`src/rtl/mem_access_pkg.sv`:
```
// mem_access_pkg: size encodings, lane-offset width and sequencer states for mem_access_ctrl.
package mem_access_pkg;
    localparam int OFF_W = 2;
    localparam logic [1:0] SZ_BYTE = 2'b00;
    localparam logic [1:0] SZ_HALF = 2'b01;
    localparam logic [1:0] SZ_WORD = 2'b10;
    typedef enum logic [2:0] {
        IDLE, RD_ISSUE, RD_DATA, RMW_RD, RMW_MERGE, WR, ERR, DONE
    } state_e;
endpackage

```
`src/rtl/mem_access_lane.sv`:
```
// mem_access_lane: big-endian lane extract/extend for loads and lane merge for sub-word stores.
module mem_access_lane
    import mem_access_pkg::*;
(
    input  logic [31:0]      word,
    input  logic [OFF_W-1:0] offset,
    input  logic [1:0]       size,
    input  logic             sign_ext,
    input  logic [31:0]      wdata,
    output logic [31:0]      load_val,
    output logic [31:0]      merged
);
    logic [4:0]  sh;
    logic [15:0] lane;
    logic [31:0] mask;
    always_comb begin
        // offset 0 is the most significant lane, so the shift counts down from the top
        sh = size == SZ_BYTE ? {~offset, 3'b000} : size == SZ_HALF ? {~offset[1], 4'b0000} : 5'd0;
        lane = 16'(word >> sh);
        mask = size == SZ_BYTE ? 32'hFF << sh : size == SZ_HALF ? 32'hFFFF << sh : '1;
        load_val = size == SZ_BYTE ? {{24{sign_ext & lane[7]}}, lane[7:0]} :
                   size == SZ_HALF ? {{16{sign_ext & lane[15]}}, lane[15:0]} : word;
        merged = (word & ~mask) | ((wdata << sh) & mask);
    end
endmodule

```
`src/rtl/mem_access_ctrl.sv`:
```
// mem_access_ctrl: sequences CPU byte/half/word loads and stores onto a single-port word RAM.
// MEM_ACCESS_ALIGN_CHECK_EN enables the misalignment error path; otherwise offending low bits are cleared.
module mem_access_ctrl
    import mem_access_pkg::*;
#(
    parameter int ADDR_W = 12
) (
    input  logic              clk,
    input  logic              rst,
    input  logic              req,
    input  logic              we,
    input  logic [31:0]       addr,
    input  logic [1:0]        size,
    input  logic              sign_ext,
    input  logic [31:0]       wdata,
    output logic [31:0]       rdata,
    output logic              ready,
    output logic              addr_err,
    output logic              ram_we,
    output logic [ADDR_W-1:0] ram_addr,
    output logic [31:0]       ram_din,
    input  logic [31:0]       ram_dout
);
    state_e            state_q, state_d;
    logic [ADDR_W+1:0] addr_q, addr_d;
    logic [1:0]        size_q, size_d;
    logic              sign_q, sign_d;
    logic [31:0]       wdata_q, wdata_d;
    logic [31:0]       rdata_q, rdata_d;
    logic [31:0]       load_val, merged;
    logic [1:0]        low_clr;
    logic              misal;
    logic              unused_addr_hi;

    assign unused_addr_hi = ^addr[31:ADDR_W+2];
    assign low_clr = size == SZ_HALF ? 2'b01 : size[1] ? 2'b11 : 2'b00;
`ifdef MEM_ACCESS_ALIGN_CHECK_EN
    assign misal    = |(addr[1:0] & low_clr);
    assign addr_err = state_q == ERR;
`else
    assign misal    = 1'b0;
    assign addr_err = 1'b0;
`endif
    assign ready    = state_q == DONE || state_q == ERR;
    assign ram_we   = state_q == WR;
    assign ram_addr = addr_q[ADDR_W+1:2];
    assign ram_din  = wdata_q;
    assign rdata    = rdata_q;

    mem_access_lane u_lane (
        .word     (ram_dout),
        .offset   (addr_q[1:0]),
        .size     (size_q),
        .sign_ext (sign_q),
        .wdata    (wdata_q),
        .load_val (load_val),
        .merged   (merged)
    );

    always_comb begin
        state_d = state_q;
        addr_d  = addr_q;
        size_d  = size_q;
        sign_d  = sign_q;
        wdata_d = wdata_q;
        rdata_d = rdata_q;
        case (state_q)
            IDLE: if (req) begin
                addr_d  = {addr[ADDR_W+1:2], addr[1:0] & ~low_clr};
                size_d  = size;
                sign_d  = sign_ext;
                wdata_d = wdata;
                state_d = misal ? ERR : !we ? RD_ISSUE : size[1] ? WR : RMW_RD;
            end
            RD_ISSUE: state_d = RD_DATA;
            RD_DATA: begin
                rdata_d = load_val;
                state_d = DONE;
            end
            RMW_RD: state_d = RMW_MERGE;
            // the merged word reuses the store-data register as the write word
            RMW_MERGE: begin
                wdata_d = merged;
                state_d = WR;
            end
            WR: state_d = DONE;
            default: state_d = IDLE;
        endcase
    end

    always_ff @(posedge clk) begin
        if (rst) begin
            state_q <= IDLE;
            addr_q  <= '0;
            size_q  <= SZ_BYTE;
            sign_q  <= 1'b0;
            wdata_q <= '0;
            rdata_q <= '0;
        end else begin
            state_q <= state_d;
            addr_q  <= addr_d;
            size_q  <= size_d;
            sign_q  <= sign_d;
            wdata_q <= wdata_d;
            rdata_q <= rdata_d;
        end
    end
endmodule

```
`config.mk`:
```
export PLATFORM = asap7
export DESIGN_NAME = mem_access_ctrl
export DESIGN_NICKNAME = d
export VERILOG_FILES = /design/src/rtl/mem_access_pkg.sv /design/src/rtl/mem_access_lane.sv /design/src/rtl/mem_access_ctrl.sv
export SDC_FILE = /design/constraint.sdc
export NUM_CORES = 1
export LEC_CHECK = 0
export ABC_CLOCK_PERIOD_IN_PS = 180
export BUFFER_PORTS_ARGS = -buffer_cell BUFx2_ASAP7_75t_R
export CAP_MARGIN = 5
export CORE_ASPECT_RATIO = 1.5
export CORE_MARGIN = 1
export CORE_UTILIZATION = 40
export CORNER = BC
export DETAILED_ROUTE_END_ITERATION = 7
export MAX_ROUTING_LAYER = M5
export PLACE_DENSITY = 0.69
export SYNTH_ARGS = -nofsm -noshare
export SYNTH_HDL_FRONTEND = slang
export SYNTH_SLANG_ARGS = --single-unit
```
`constraint.sdc`:
```
# times in ps, capacitances in fF
create_clock -name clk -period 180 [get_ports clk]
set_input_delay 36 -clock clk [delete_from_list [all_inputs] [get_ports clk]]
set_output_delay 36 -clock clk [all_outputs]
set_load 0.5 [all_outputs]
```
==> impl_metrics.csv, run 1 <==
group,metric,value,unit
synth,netlist_instances,594,
run,max_cap_viol_count,0,
critical_path,crit_slowest_cell,"DFFHQNx2",
sta,finalHoldViolCount,0,
clocking,ctsLongestPathBuffers,2,
die,start_util,40.5,%
power_and_ir_drop,p_int,2.18,mW
synth,synthArstFlopShare,0,%
finish,final_cell_area,92.1,µm²
sta,drv_slew,0,
placement,routabilityCongestion,0.670,
finish,register_area,24.5,µm²
critical_path,crit_chain,"AND3x4 -> AND3x1 -> AO221x2 -> BUFx3 -> AOI21x1 -> BUFx6f -> AOI221x1",
placement,dp_hpwl,1.63,mm
sta,rsz0062_at_grt,"true",
routing,avgRoutedWirePerCell,2.28,µm
routing,routed_via_density,6.99,
finish,diodes,0,
clocking,h-tree-depth,3,
sta,setup_viol,30,
placement,portBuffers,162,
sta,worst_pin_slew,55.1,ps
clocking,insertion_delay,49,ps
synth,synth_nets,697,
synth,synth_seq_cells,84,
routing,drt_iter0_markers,162,
status,status,"finished with violations",
routing,firstDrtPassIters,4,
critical_path,critical_path.max_stage_delay,54,ps
critical_path,worst-path-max-fanout,8,
synth,syn_area,70.9,µm²
finish,drive_gt1_share,55.4,%
sta,worst_slack,-8.80,ps
clocking,cts_buffers,9,
hold_path,hold_class,"input pin to flop",
power_and_ir_drop,p_seq_share,32.1,%
finish,fillerInstances,932,
sta,fin_skew,3.14,ps
synth,ys.flop_type,"DFFHQNx1",
critical_path,arrival,225,ps
synth,syn_avg_cell_area,0.119,µm²
routing,routed-via-count,6309,
clocking,clk_pin_slew,22,ps
power_and_ir_drop,vdd_drop_max,13.9,mV
placement,place_area,87.1,µm²
grt,grt_pass1_vias,6002,
finish,finish.net_count,881,
power_and_ir_drop,finalPower,3.31,mW
die,rows,60,
critical_path,worstPathRequired,216,ps
sta,min_period,189,ps
routing,drt_wl_total,2.06,mm
die,ios,182,
power_and_ir_drop,p_leak,61.6,nW
grt,grt_use_total,13.5,%
clocking,postCtsHoldBufs,0,
die,die-area,236,µm²
die,die_w,12.9,µm
power_and_ir_drop,cellPowerDensity,35900,nW/µm²
critical_path,critical_path.endpoint_type,"flop",
critical_path,path_buf_inv,2,
routing,postRouteAntennaNets,0,
sta,period_share,105,%
clocking,cts.sinks,84,
grt,grt_pass1_wl,3.06,mm
synth,yosysWarnings,1,
grt,grt_max_degree,33,
status,violations,"negative setup slack",
sta,max_freq,5300,MHz
critical_path,crit_family,"flip-flops",
grt,grt_overflow,0,
finish,fin_cells,903,
sta,slew_headroom,82.8,%
power_and_ir_drop,p_switching,1.12,mW
power_and_ir_drop,comb_power_share,49.8,%
die,core-area,175,µm²
placement,dp_cells,873,
critical_path,startpoint_type,"flop",
synth,yosysSeqAreaShare,34.6,%
routing,remaining_drc_errors,0,
sta,fin_tns_setup,-106,ps
power_and_ir_drop,clkPwrFrac,18.1,%
critical_path,critPathKind,"flop to flop",
finish,area_delta_synth_final,29.9,%
clocking,cts_root_buffer,"BUFx4",
power_and_ir_drop,sw_frac_of_total,34.0,%
synth,ys_types,31,
die,die_y,18.3,µm
finish,multiInputGateArea,38.6,µm²
clocking,tritoncts,"done",
-- power by group through the flow --
stage | logic [mW] | registers (mW) | clock network, mW
after global placement | 1.51 | 1.09 | 0
after detailed placement | 1.53 | 1.09 | 0
after CTS | 1.59 | 1.06 | 0.600
final | 1.65 | 1.06 | 0.599
after floorplan | 1.14 | 1.08 | 0
after global routing | 1.71 | 1.07 | 0.619
-- path summary, 6_finish.rpt --
path	from	end	slack, ps	depth (start not counted)
max	size_q[0]	rdata[8]	-9	7
min	ram_dout[12]	rdata[12]	7	3
max reg2reg	size_q[0]	rdata[8]	-9	7
min reg2reg	rdata[10]	rdata[10]	43	1
-- area by class of cell --
| cell class | count | area share, % |
|---|---|---|
| Inverter | 87 | 4.18 |
| Clock buffer | 12 | 2.20 |
| Tie cell | 1 | 0.0475 |
| Timing Repair Buffer | 230 | 20.8 |
| Clock inverter | 4 | 0.427 |
| Sequential cell | 84 | 26.6 |
| Tap cell | 120 | 3.80 |
| Multi-Input combinational cell | 365 | 41.9 |
-- synthesized netlist by cell type (2+ instances only) --
cell type | count | area [µm²]
BUFx4f | 2 | 0.233
AO21x1 | 37 | 3.24
AO22x1 | 9 | 1.18
OR4x1 | 17 | 1.74
NOR2x1 | 4 | 0.350
AND5x1 | 8 | 0.933
OA211x2 | 33 | 3.85
AND3x1 | 24 | 2.10
BUFx2 | 49 | 3.57
AO221x1 | 15 | 2.19
OR3x1 | 4 | 0.350
AOI221x1 | 8 | 1.63
AND2x2 | 55 | 4.81
OR2x2 | 25 | 2.19
AOI21x1 | 11 | 1.28
AO221x2 | 2 | 0.321
BUFx3 | 2 | 0.175
AOI22x1 | 7 | 1.02
OA21x2 | 58 | 5.92
DFFHQNx1 | 84 | 24.5
NAND2x1 | 23 | 2.01
AND4x1 | 8 | 0.816
INVx1 | 84 | 3.67
OAI21x1 | 4 | 0.467
BUFx6f | 5 | 0.729
INVx2 | 3 | 0.175
AO32x1 | 9 | 1.05
-- state kept, by name, indices dropped and copies added (netlist names) --
name and count:
sign_q 1, addr_q 14, rdata 32, size_q 2, state_q 3, ram_din 32
-- logic make-up (layout without fill, tap and decap cells) --
family / after synthesis / after routing / synth area share, %
flops: 84 / 84 / 34.6
simple gates: 169 / 169 / 21.7
other cells: 1 / 1 / 0.0617
compound gates: 195 / 196 / 31.6
buf+inv: 145 / 333 / 12.1
-- routing by layer --
metal  wire length [µm]  share of wire [%]  GRT usage, %  up-vias
M7                    0                  0             -        -
M6                    0                  0             -        0
M5                  137                6.6          4.84        0
M4                  214                 10          3.19      127
M3                 1070                 52          22.4      471
M2                  644                 31          19.7     3285
M1                    -                  -             -     2426
-- placed cells by master, fill, tap and decap left out, types with 15 or more instances in the layout --
cell type,n
BUFx2,161
INVx1,84
DFFHQNx1,82
OA21x2,58
AND2x2,53
BUFx3,50
AO21x1,36
OA211x2,33
OR2x2,24
AND3x1,23
NAND2x1,19
OR4x1,17
AO221x1,15
BUFx6f,15
-- per-stage QoR --
stage / util (%) / hold WS [ps] / setup WS [ps]
floorplan: - / 40.7 / -9.19
global placement: 49.8 / 42.7 / -14.9
detailed placement: 49.8 / 42.0 / -18.3
finish: 52.6 / 6.96 / -8.80
global route: 52.6 / 5.33 / -13.1
CTS: 52.0 / 5.77 / -6.81
-- worst min-delay path, stage by stage --
cell	delay, ps
BUFx2	14
AOI22x1	9
AOI221x1	10
-- what timing repair did --
| item | CTS | global route |
|---|---|---|
| pin swaps | 10 | 16 |
| endpoints found under the setup margin | 42 | 71 |
| setup buffers | 9 | 2 |
| cloned | 1 | 3 |
| gates resized for setup | 9 | 18 |
Note: power is estimated with default switching activity, not from simulation.
==> inputs of run 2 (changes only) <==
--- a/config.mk
+++ b/config.mk
@@ -15,6 +15,7 @@
 export DETAILED_ROUTE_END_ITERATION = 7
 export MAX_ROUTING_LAYER = M5
 export PLACE_DENSITY = 0.69
+export RECOVER_POWER = 50
 export SYNTH_ARGS = -nofsm -noshare
 export SYNTH_HDL_FRONTEND = slang
 export SYNTH_SLANG_ARGS = --single-unit
==> impl_metrics.csv, run 2 (synthesized netlist as in run 1, its figures left out) <==
group,metric,value,unit
status,status,"finished with violations",
status,violations,"negative setup slack",
critical_path,critical_path.endpoint_type,"flop",
routing,dr_wl_m4,215,µm
sta,drv_slew,0,
power_and_ir_drop,cellPowerDensity,35900,nW/µm²
finish,layout_commonest_cell,"BUFx2",
critical_path,reg2reg_depth,7,
sta,setup_viol,30,
critical_path,rrSetupSlack,-9,ps
routing,avgRoutedWirePerCell,2.28,µm
finish,drive_gt1_share,55.4,%
critical_path,crit_slowest_cell,"DFFHQNx2",
clocking,postCtsHoldBufs,0,
routing,drt_wl_total,2.06,mm
critical_path,worstPathRequired,216,ps
critical_path,crit_chain,"AND3x4 -> AND3x1 -> AO221x2 -> BUFx3 -> AOI21x1 -> BUFx6f -> AOI221x1",
die,die_y,18.3,µm
sta,worst_pin_slew,55.1,ps
sta,slew_headroom,82.8,%
sta,period_share,105,%
grt,grt_max_degree,33,
critical_path,crit_cells,7,
routing,firstDrtPassIters,4,
clocking,tritoncts,"done",
placement,preCtsSetupSlack,-18.3,ps
critical_path,r2r-end,"rdata[8]",
critical_path,crit_path_start,"size_q[0]",
sta,finalHoldViolCount,0,
sta,worst_slack,-8.80,ps
routing,route.layer.m2.wl,643,µm
run,max_cap_viol_count,0,
routing,remaining_drc_errors,0,
routing,postRouteAntennaNets,0,
critical_path,endpoint,"rdata[8]",
grt,grt_use_total,13.5,%
sta,max_freq,5300,MHz
die,die-area,236,µm²
clocking,clk_pin_slew,22,ps
clocking,cts.sinks,84,
finish,diodes,0,
critical_path,startpoint_type,"flop",
sta,fin_skew,3.14,ps
die,core-area,175,µm²
die,die_w,12.9,µm
clocking,ctsLongestPathBuffers,2,
critical_path,arrival,225,ps
placement,routabilityCongestion,0.670,
routing,drt_iter0_markers,162,
critical_path,critical_path.max_stage_delay,54,ps
routing,m3_length,1.07,mm
critical_path,worst-path-max-fanout,8,
critical_path,rr_startpoint,"size_q[0]",
finish,area_delta_synth_final,29.9,%
grt,grt_pass1_vias,6002,
finish,layout_common_cells,"BUFx2, INVx1, DFFHQNx1",
routing,routed_via_density,6.99,
placement,dp_hpwl,1.63,mm
critical_path,crit_family,"flip-flops",
die,ios,182,
placement,portBuffers,162,
sta,min_period,189,ps
clocking,insertion_delay,49,ps
power_and_ir_drop,p_leak,61.6,nW
grt,grt_pass1_wl,3.06,mm
die,start_util,40.5,%
critical_path,critPathKind,"flop to flop",
hold_path,hold_class,"input pin to flop",
sta,whs,6.96,ps
clocking,cts_buffers,9,
routing,routed-via-count,6308,
finish,finish.net_count,881,
clocking,cts_root_buffer,"BUFx4",
clocking,h-tree-depth,3,
grt,grt_overflow,0,
power_and_ir_drop,vdd_drop_max,13.9,mV
critical_path,path_buf_inv,2,
sta,rsz0062_at_grt,"true",
die,rows,60,
run 2: changes by cell type in the layout (fill, tap and decap cells not counted):
cell	before	now
BUFx2	161	162
BUFx3	50	49
run 2: how the worst min path moves through the flow:
stage,endpoint,start,slack [ps],cells past startpoint
floorplan,rdata[10],rdata[10],41,1
global placement,rdata[14],rdata[14],43,1
detailed placement,rdata[13],rdata[13],42,1
CTS,rdata[13],ram_dout[13],6,3
global route,rdata[13],ram_dout[13],5,3
finish,rdata[12],ram_dout[12],7,3
run 2: timing repair:
item / 4_1_cts / 5_1_grt
hold endpoints to repair: 0 / 0
setup buffers: 9 / 2
gates resized for setup: 9 / 18
gates cloned: 1 / 3
pin swaps: 10 / 16
endpoints found under the setup margin: 42 / 71
run 2: per-layer routing:
layer | track usage (%) | vias to the layer above | part of all wire [%]
M2 | 19.7 | 3282 | 31
M3 | 22.4 | 473 | 52
M7 | - | - | 0
M5 | 4.84 | 0 | 6.6
M4 | 3.19 | 127 | 10
M6 | - | 0 | 0
M1 | - | 2426 | -
run 2: power by group:
group	total, mW	switching, mW	internal [mW]
Clock	0.599	0.278	0.321
Sequential	1.06	0.0869	0.974
Combinational	1.65	0.760	0.887
run 2: metrics by stage:
step                      power [mW]  area [µm²]  TNS, ps  util [%]  std cells
after floorplan                 2.22        71.2     -116         -        594
after global placement          2.60        87.1     -330      49.8        873
after detailed placement        2.62        87.1     -436      49.8        873
after CTS                       3.25        90.9    -85.8      52.0        898
after global routing            3.40        92.1     -222      52.6        903
final                           3.31        92.1     -106      52.6        903
run 2: final cells by class:
class | count | area, µm²
well taps | 120 | 3.50
clock buffers | 12 | 2.03
inverters | 87 | 3.85
fillers | 932 | 82.9
tie cells | 1 | 0.0437
multi-input cells | 365 | 38.6
flip-flops and latches | 84 | 24.5
repair buffers | 230 | 19.2
clock inverters | 4 | 0.394
run 2: worst min-delay path, cell delays in order:
cell and delay, ps:
BUFx2 14, AOI22x1 9, AOI221x1 10
==> inputs of run 3 (changes only) <==
--- a/config.mk
+++ b/config.mk
@@ -14,8 +14,10 @@
 export CORNER = BC
 export DETAILED_ROUTE_END_ITERATION = 7
 export MAX_ROUTING_LAYER = M5
-export PLACE_DENSITY = 0.69
+export PLACE_DENSITY = 0.67
 export RECOVER_POWER = 50
 export SYNTH_ARGS = -nofsm -noshare
 export SYNTH_HDL_FRONTEND = slang
+export SYNTH_HIERARCHICAL = 1
+export SYNTH_MINIMUM_KEEP_SIZE = 0
 export SYNTH_SLANG_ARGS = --single-unit
==> impl_metrics.csv, run 3 <==
group,metric,value,unit
sta,setup_viol,67,
clocking,tritoncts,"done",
routing,routed_via_density,6.85,
die,ios,182,
synth,synth-simple-area-share,23.6,%
power_and_ir_drop,vdd_drop_max,7.08,mV
finish,layout_common_cells,"BUFx2, AO21x1, INVx1",
power_and_ir_drop,p_leak,70.7,nW
clocking,h-tree-depth,3,
critical_path,critPathKind,"flop to flop",
hold_path,whs_endpoint,"state_q[0]",
run,max_cap_viol_count,0,
die,core-area,200,µm²
critical_path,startpoint_type,"flop",
routing,avgRoutedWirePerCell,2.23,µm
grt,grt_pass1_wl,3.39,mm
finish,fillerInstances,1142,
grt,grt_overflow,0,
synth,synth_comb_area_leader,"compound AO/OA/AOI/OAI gates",
power_and_ir_drop,finalPower,3.51,mW
finish,layout_commonest_cell,"BUFx2",
routing,drt_wl_total,2.28,mm
critical_path,critical_path.endpoint_type,"flop",
synth,syn_area,80.5,µm²
critical_path,crit_slowest_cell,"DFFHQNx1",
finish,drive_gt1_share,56.6,%
die,start_util,40.3,%
clocking,cts_buffers,9,
critical_path,arrival,246,ps
clocking,cts.sinks,84,
synth,synth_compound_area_share,32.6,%
critical_path,worstPathRequired,229,ps
finish,fin_cells,1021,
synth,ys_types,28,
placement,portBuffers,162,
critical_path,reg2reg_depth,9,
sta,finalHoldViolCount,0,
clocking,insertion_delay,51,ps
sta,worst_pin_slew,75.3,ps
hold_path,hold_start,"rst",
placement,routabilityCongestion,0.676,
routing,dr_wl_m4,191,µm
synth,synth_seq_cells,84,
critical_path,rrSetupSlack,-17,ps
synth,netlist_instances,715,
finish,utilization,50.4,%
sta,slew_headroom,76.5,%
finish,area_delta_synth_final,25.0,%
status,violations,"negative setup slack",
sta,max_freq,5070,MHz
clocking,ctsLongestPathBuffers,2,
sta,period_share,110,%
synth,synth_nets,818,
synth,synth.area.top_cells,"DFFHQNx1, AO21x1, OA211x2",
finish,finish.net_count,991,
synth,synthXorXnorAreaFrac,0,%
clocking,clk_pin_slew,24,ps
synth,yosysWarnings,33,
grt,grt_pass1_vias,6545,
routing,routed-via-count,6989,
die,rows,64,
critical_path,worst-path-max-fanout,8,
routing,drt_iter0_markers,228,
synth,synth_top_area_share,30.4,%
sta,worst_slack,-17.4,ps
critical_path,cp_common_cell,"BUFx6f",
routing,route.layer.m2.wl,797,µm
routing,m3_length,1.13,mm
grt,grt_use_total,13.6,%
synth,yosysMostFrequentCell,"AO21x1",
routing,remaining_drc_errors,0,
synth,yosysSeqAreaShare,30.4,%
synth,synth_top_area_cell,"DFFHQNx1",
die,die_y,19.4,µm
die,die-area,263,µm²
synth,ys.flop_type,"DFFHQNx1",
clocking,cts_root_buffer,"BUFx4",
synth,ys_top_cells_by_count,"AO21x1, INVx1, AND2x2, DFFHQNx1, OA211x2",
power_and_ir_drop,cellPowerDensity,34900,nW/µm²
critical_path,crit_chain,"INVx2 -> BUFx6f -> NOR3x2 -> BUFx6f -> AND2x2 -> OR3x1 -> AO22x1 -> AO21x1 -> OA211x2",
sta,drv_slew,0,
grt,grt_max_degree,41,
hold_path,hold_class,"input pin to flop",
finish,diodes,0,
sta,rsz0062_at_grt,"true",
synth,synthArstFlopShare,0,%
placement,dp_cells,988,
sta,min_period,197,ps
synth,syn_avg_cell_area,0.113,µm²
sta,fin_skew,4.39,ps
critical_path,critical_path.max_stage_delay,40,ps
critical_path,rr_startpoint,"size_q[1]",
synth,synthAdderAreaFrac,0,%
die,die_w,13.6,µm
routing,firstDrtPassIters,3,
hold_path,hold_depth,3,
routing,postRouteAntennaNets,0,
status,status,"finished with violations",
placement,dp_hpwl,1.75,mm
critical_path,r2r-end,"ram_din[28]",
## run 3: critical path: cells and delay by family, from the launching register on
kind                   cells  cell delay [ps]
AOI/OAI and AO/OA          3               57
and+or+nand+nor            3               50
DFF                        1               40
buffers and inverters      3               46
## run 3: power breakdown
group | switching [mW] | internal, mW
clock network | 0.296 | 0.187
logic | 0.881 | 1.11
registers | 0.0762 | 0.963
## run 3: kinds of logic after synthesis
family / after synthesis
compound gates: 255
buf+inv: 163
other cells: 1
flops: 84
simple gates: 212
## run 3: area by class of cell
cell class / instances / area, µm² / share of cell area [%]
Multi-Input combinational cell: 468 / 46.0 / 45.7
Sequential cell: 84 / 24.5 / 24.4
Timing Repair Buffer: 232 / 20.0 / 19.8
Inverter: 92 / 4.18 / 4.16
Tap cell: 128 / 3.73 / 3.71
Clock buffer: 10 / 1.15 / 1.14
Clock inverter: 6 / 1.05 / 1.04
Tie cell: 1 / 0.0437 / 0.0435
## run 3: repair_timing
item	4_1_cts	5_1_grt
endpoints found under the hold margin	0	0
hold buffers	0	0
resized for setup	21	14
endpoints found under the setup margin	64	67
pin swaps	6	13
setup buffers	7	8
gates cloned	3	0
## run 3: how the worst max path moves through the flow
stage | depth (start not counted) | start | endpoint
global placement | 8 | size_q[1] | ram_din[25]
CTS | 8 | size_q[1] | ram_din[31]
global route | 8 | size_q[1] | ram_din[29]
finish | 9 | size_q[1] | ram_din[28]
floorplan | 9 | addr_q[0] | rdata[21]
detailed placement | 8 | size_q[1] | ram_din[30]
## run 3: per-stage QoR
| step | TNS, ps | hold WS [ps] | instance area (µm²) | worst slack, ps |
|---|---|---|---|---|
| floorplan | -935 | 45.5 | 81.1 | -28.7 |
| global placement | -953 | 51.3 | 95.6 | -22.9 |
| detailed placement | -957 | 51.4 | 95.6 | -22.9 |
| CTS | -537 | 6.05 | 99.3 | -15.2 |
| global route | -991 | 6.26 | 101 | -21.0 |
| finish | -726 | 7.70 | 101 | -17.4 |
## run 3: routing by layer
layer / vias up / share of wire, % / track usage [%]
M7: - / 0 / -
M6: 0 / 0 / -
M5: 0 / 6.9 / 4.90
M4: 127 / 8.4 / 2.81
M3: 423 / 50 / 22.0
M2: 3682 / 35 / 21.2
M1: 2757 / - / -
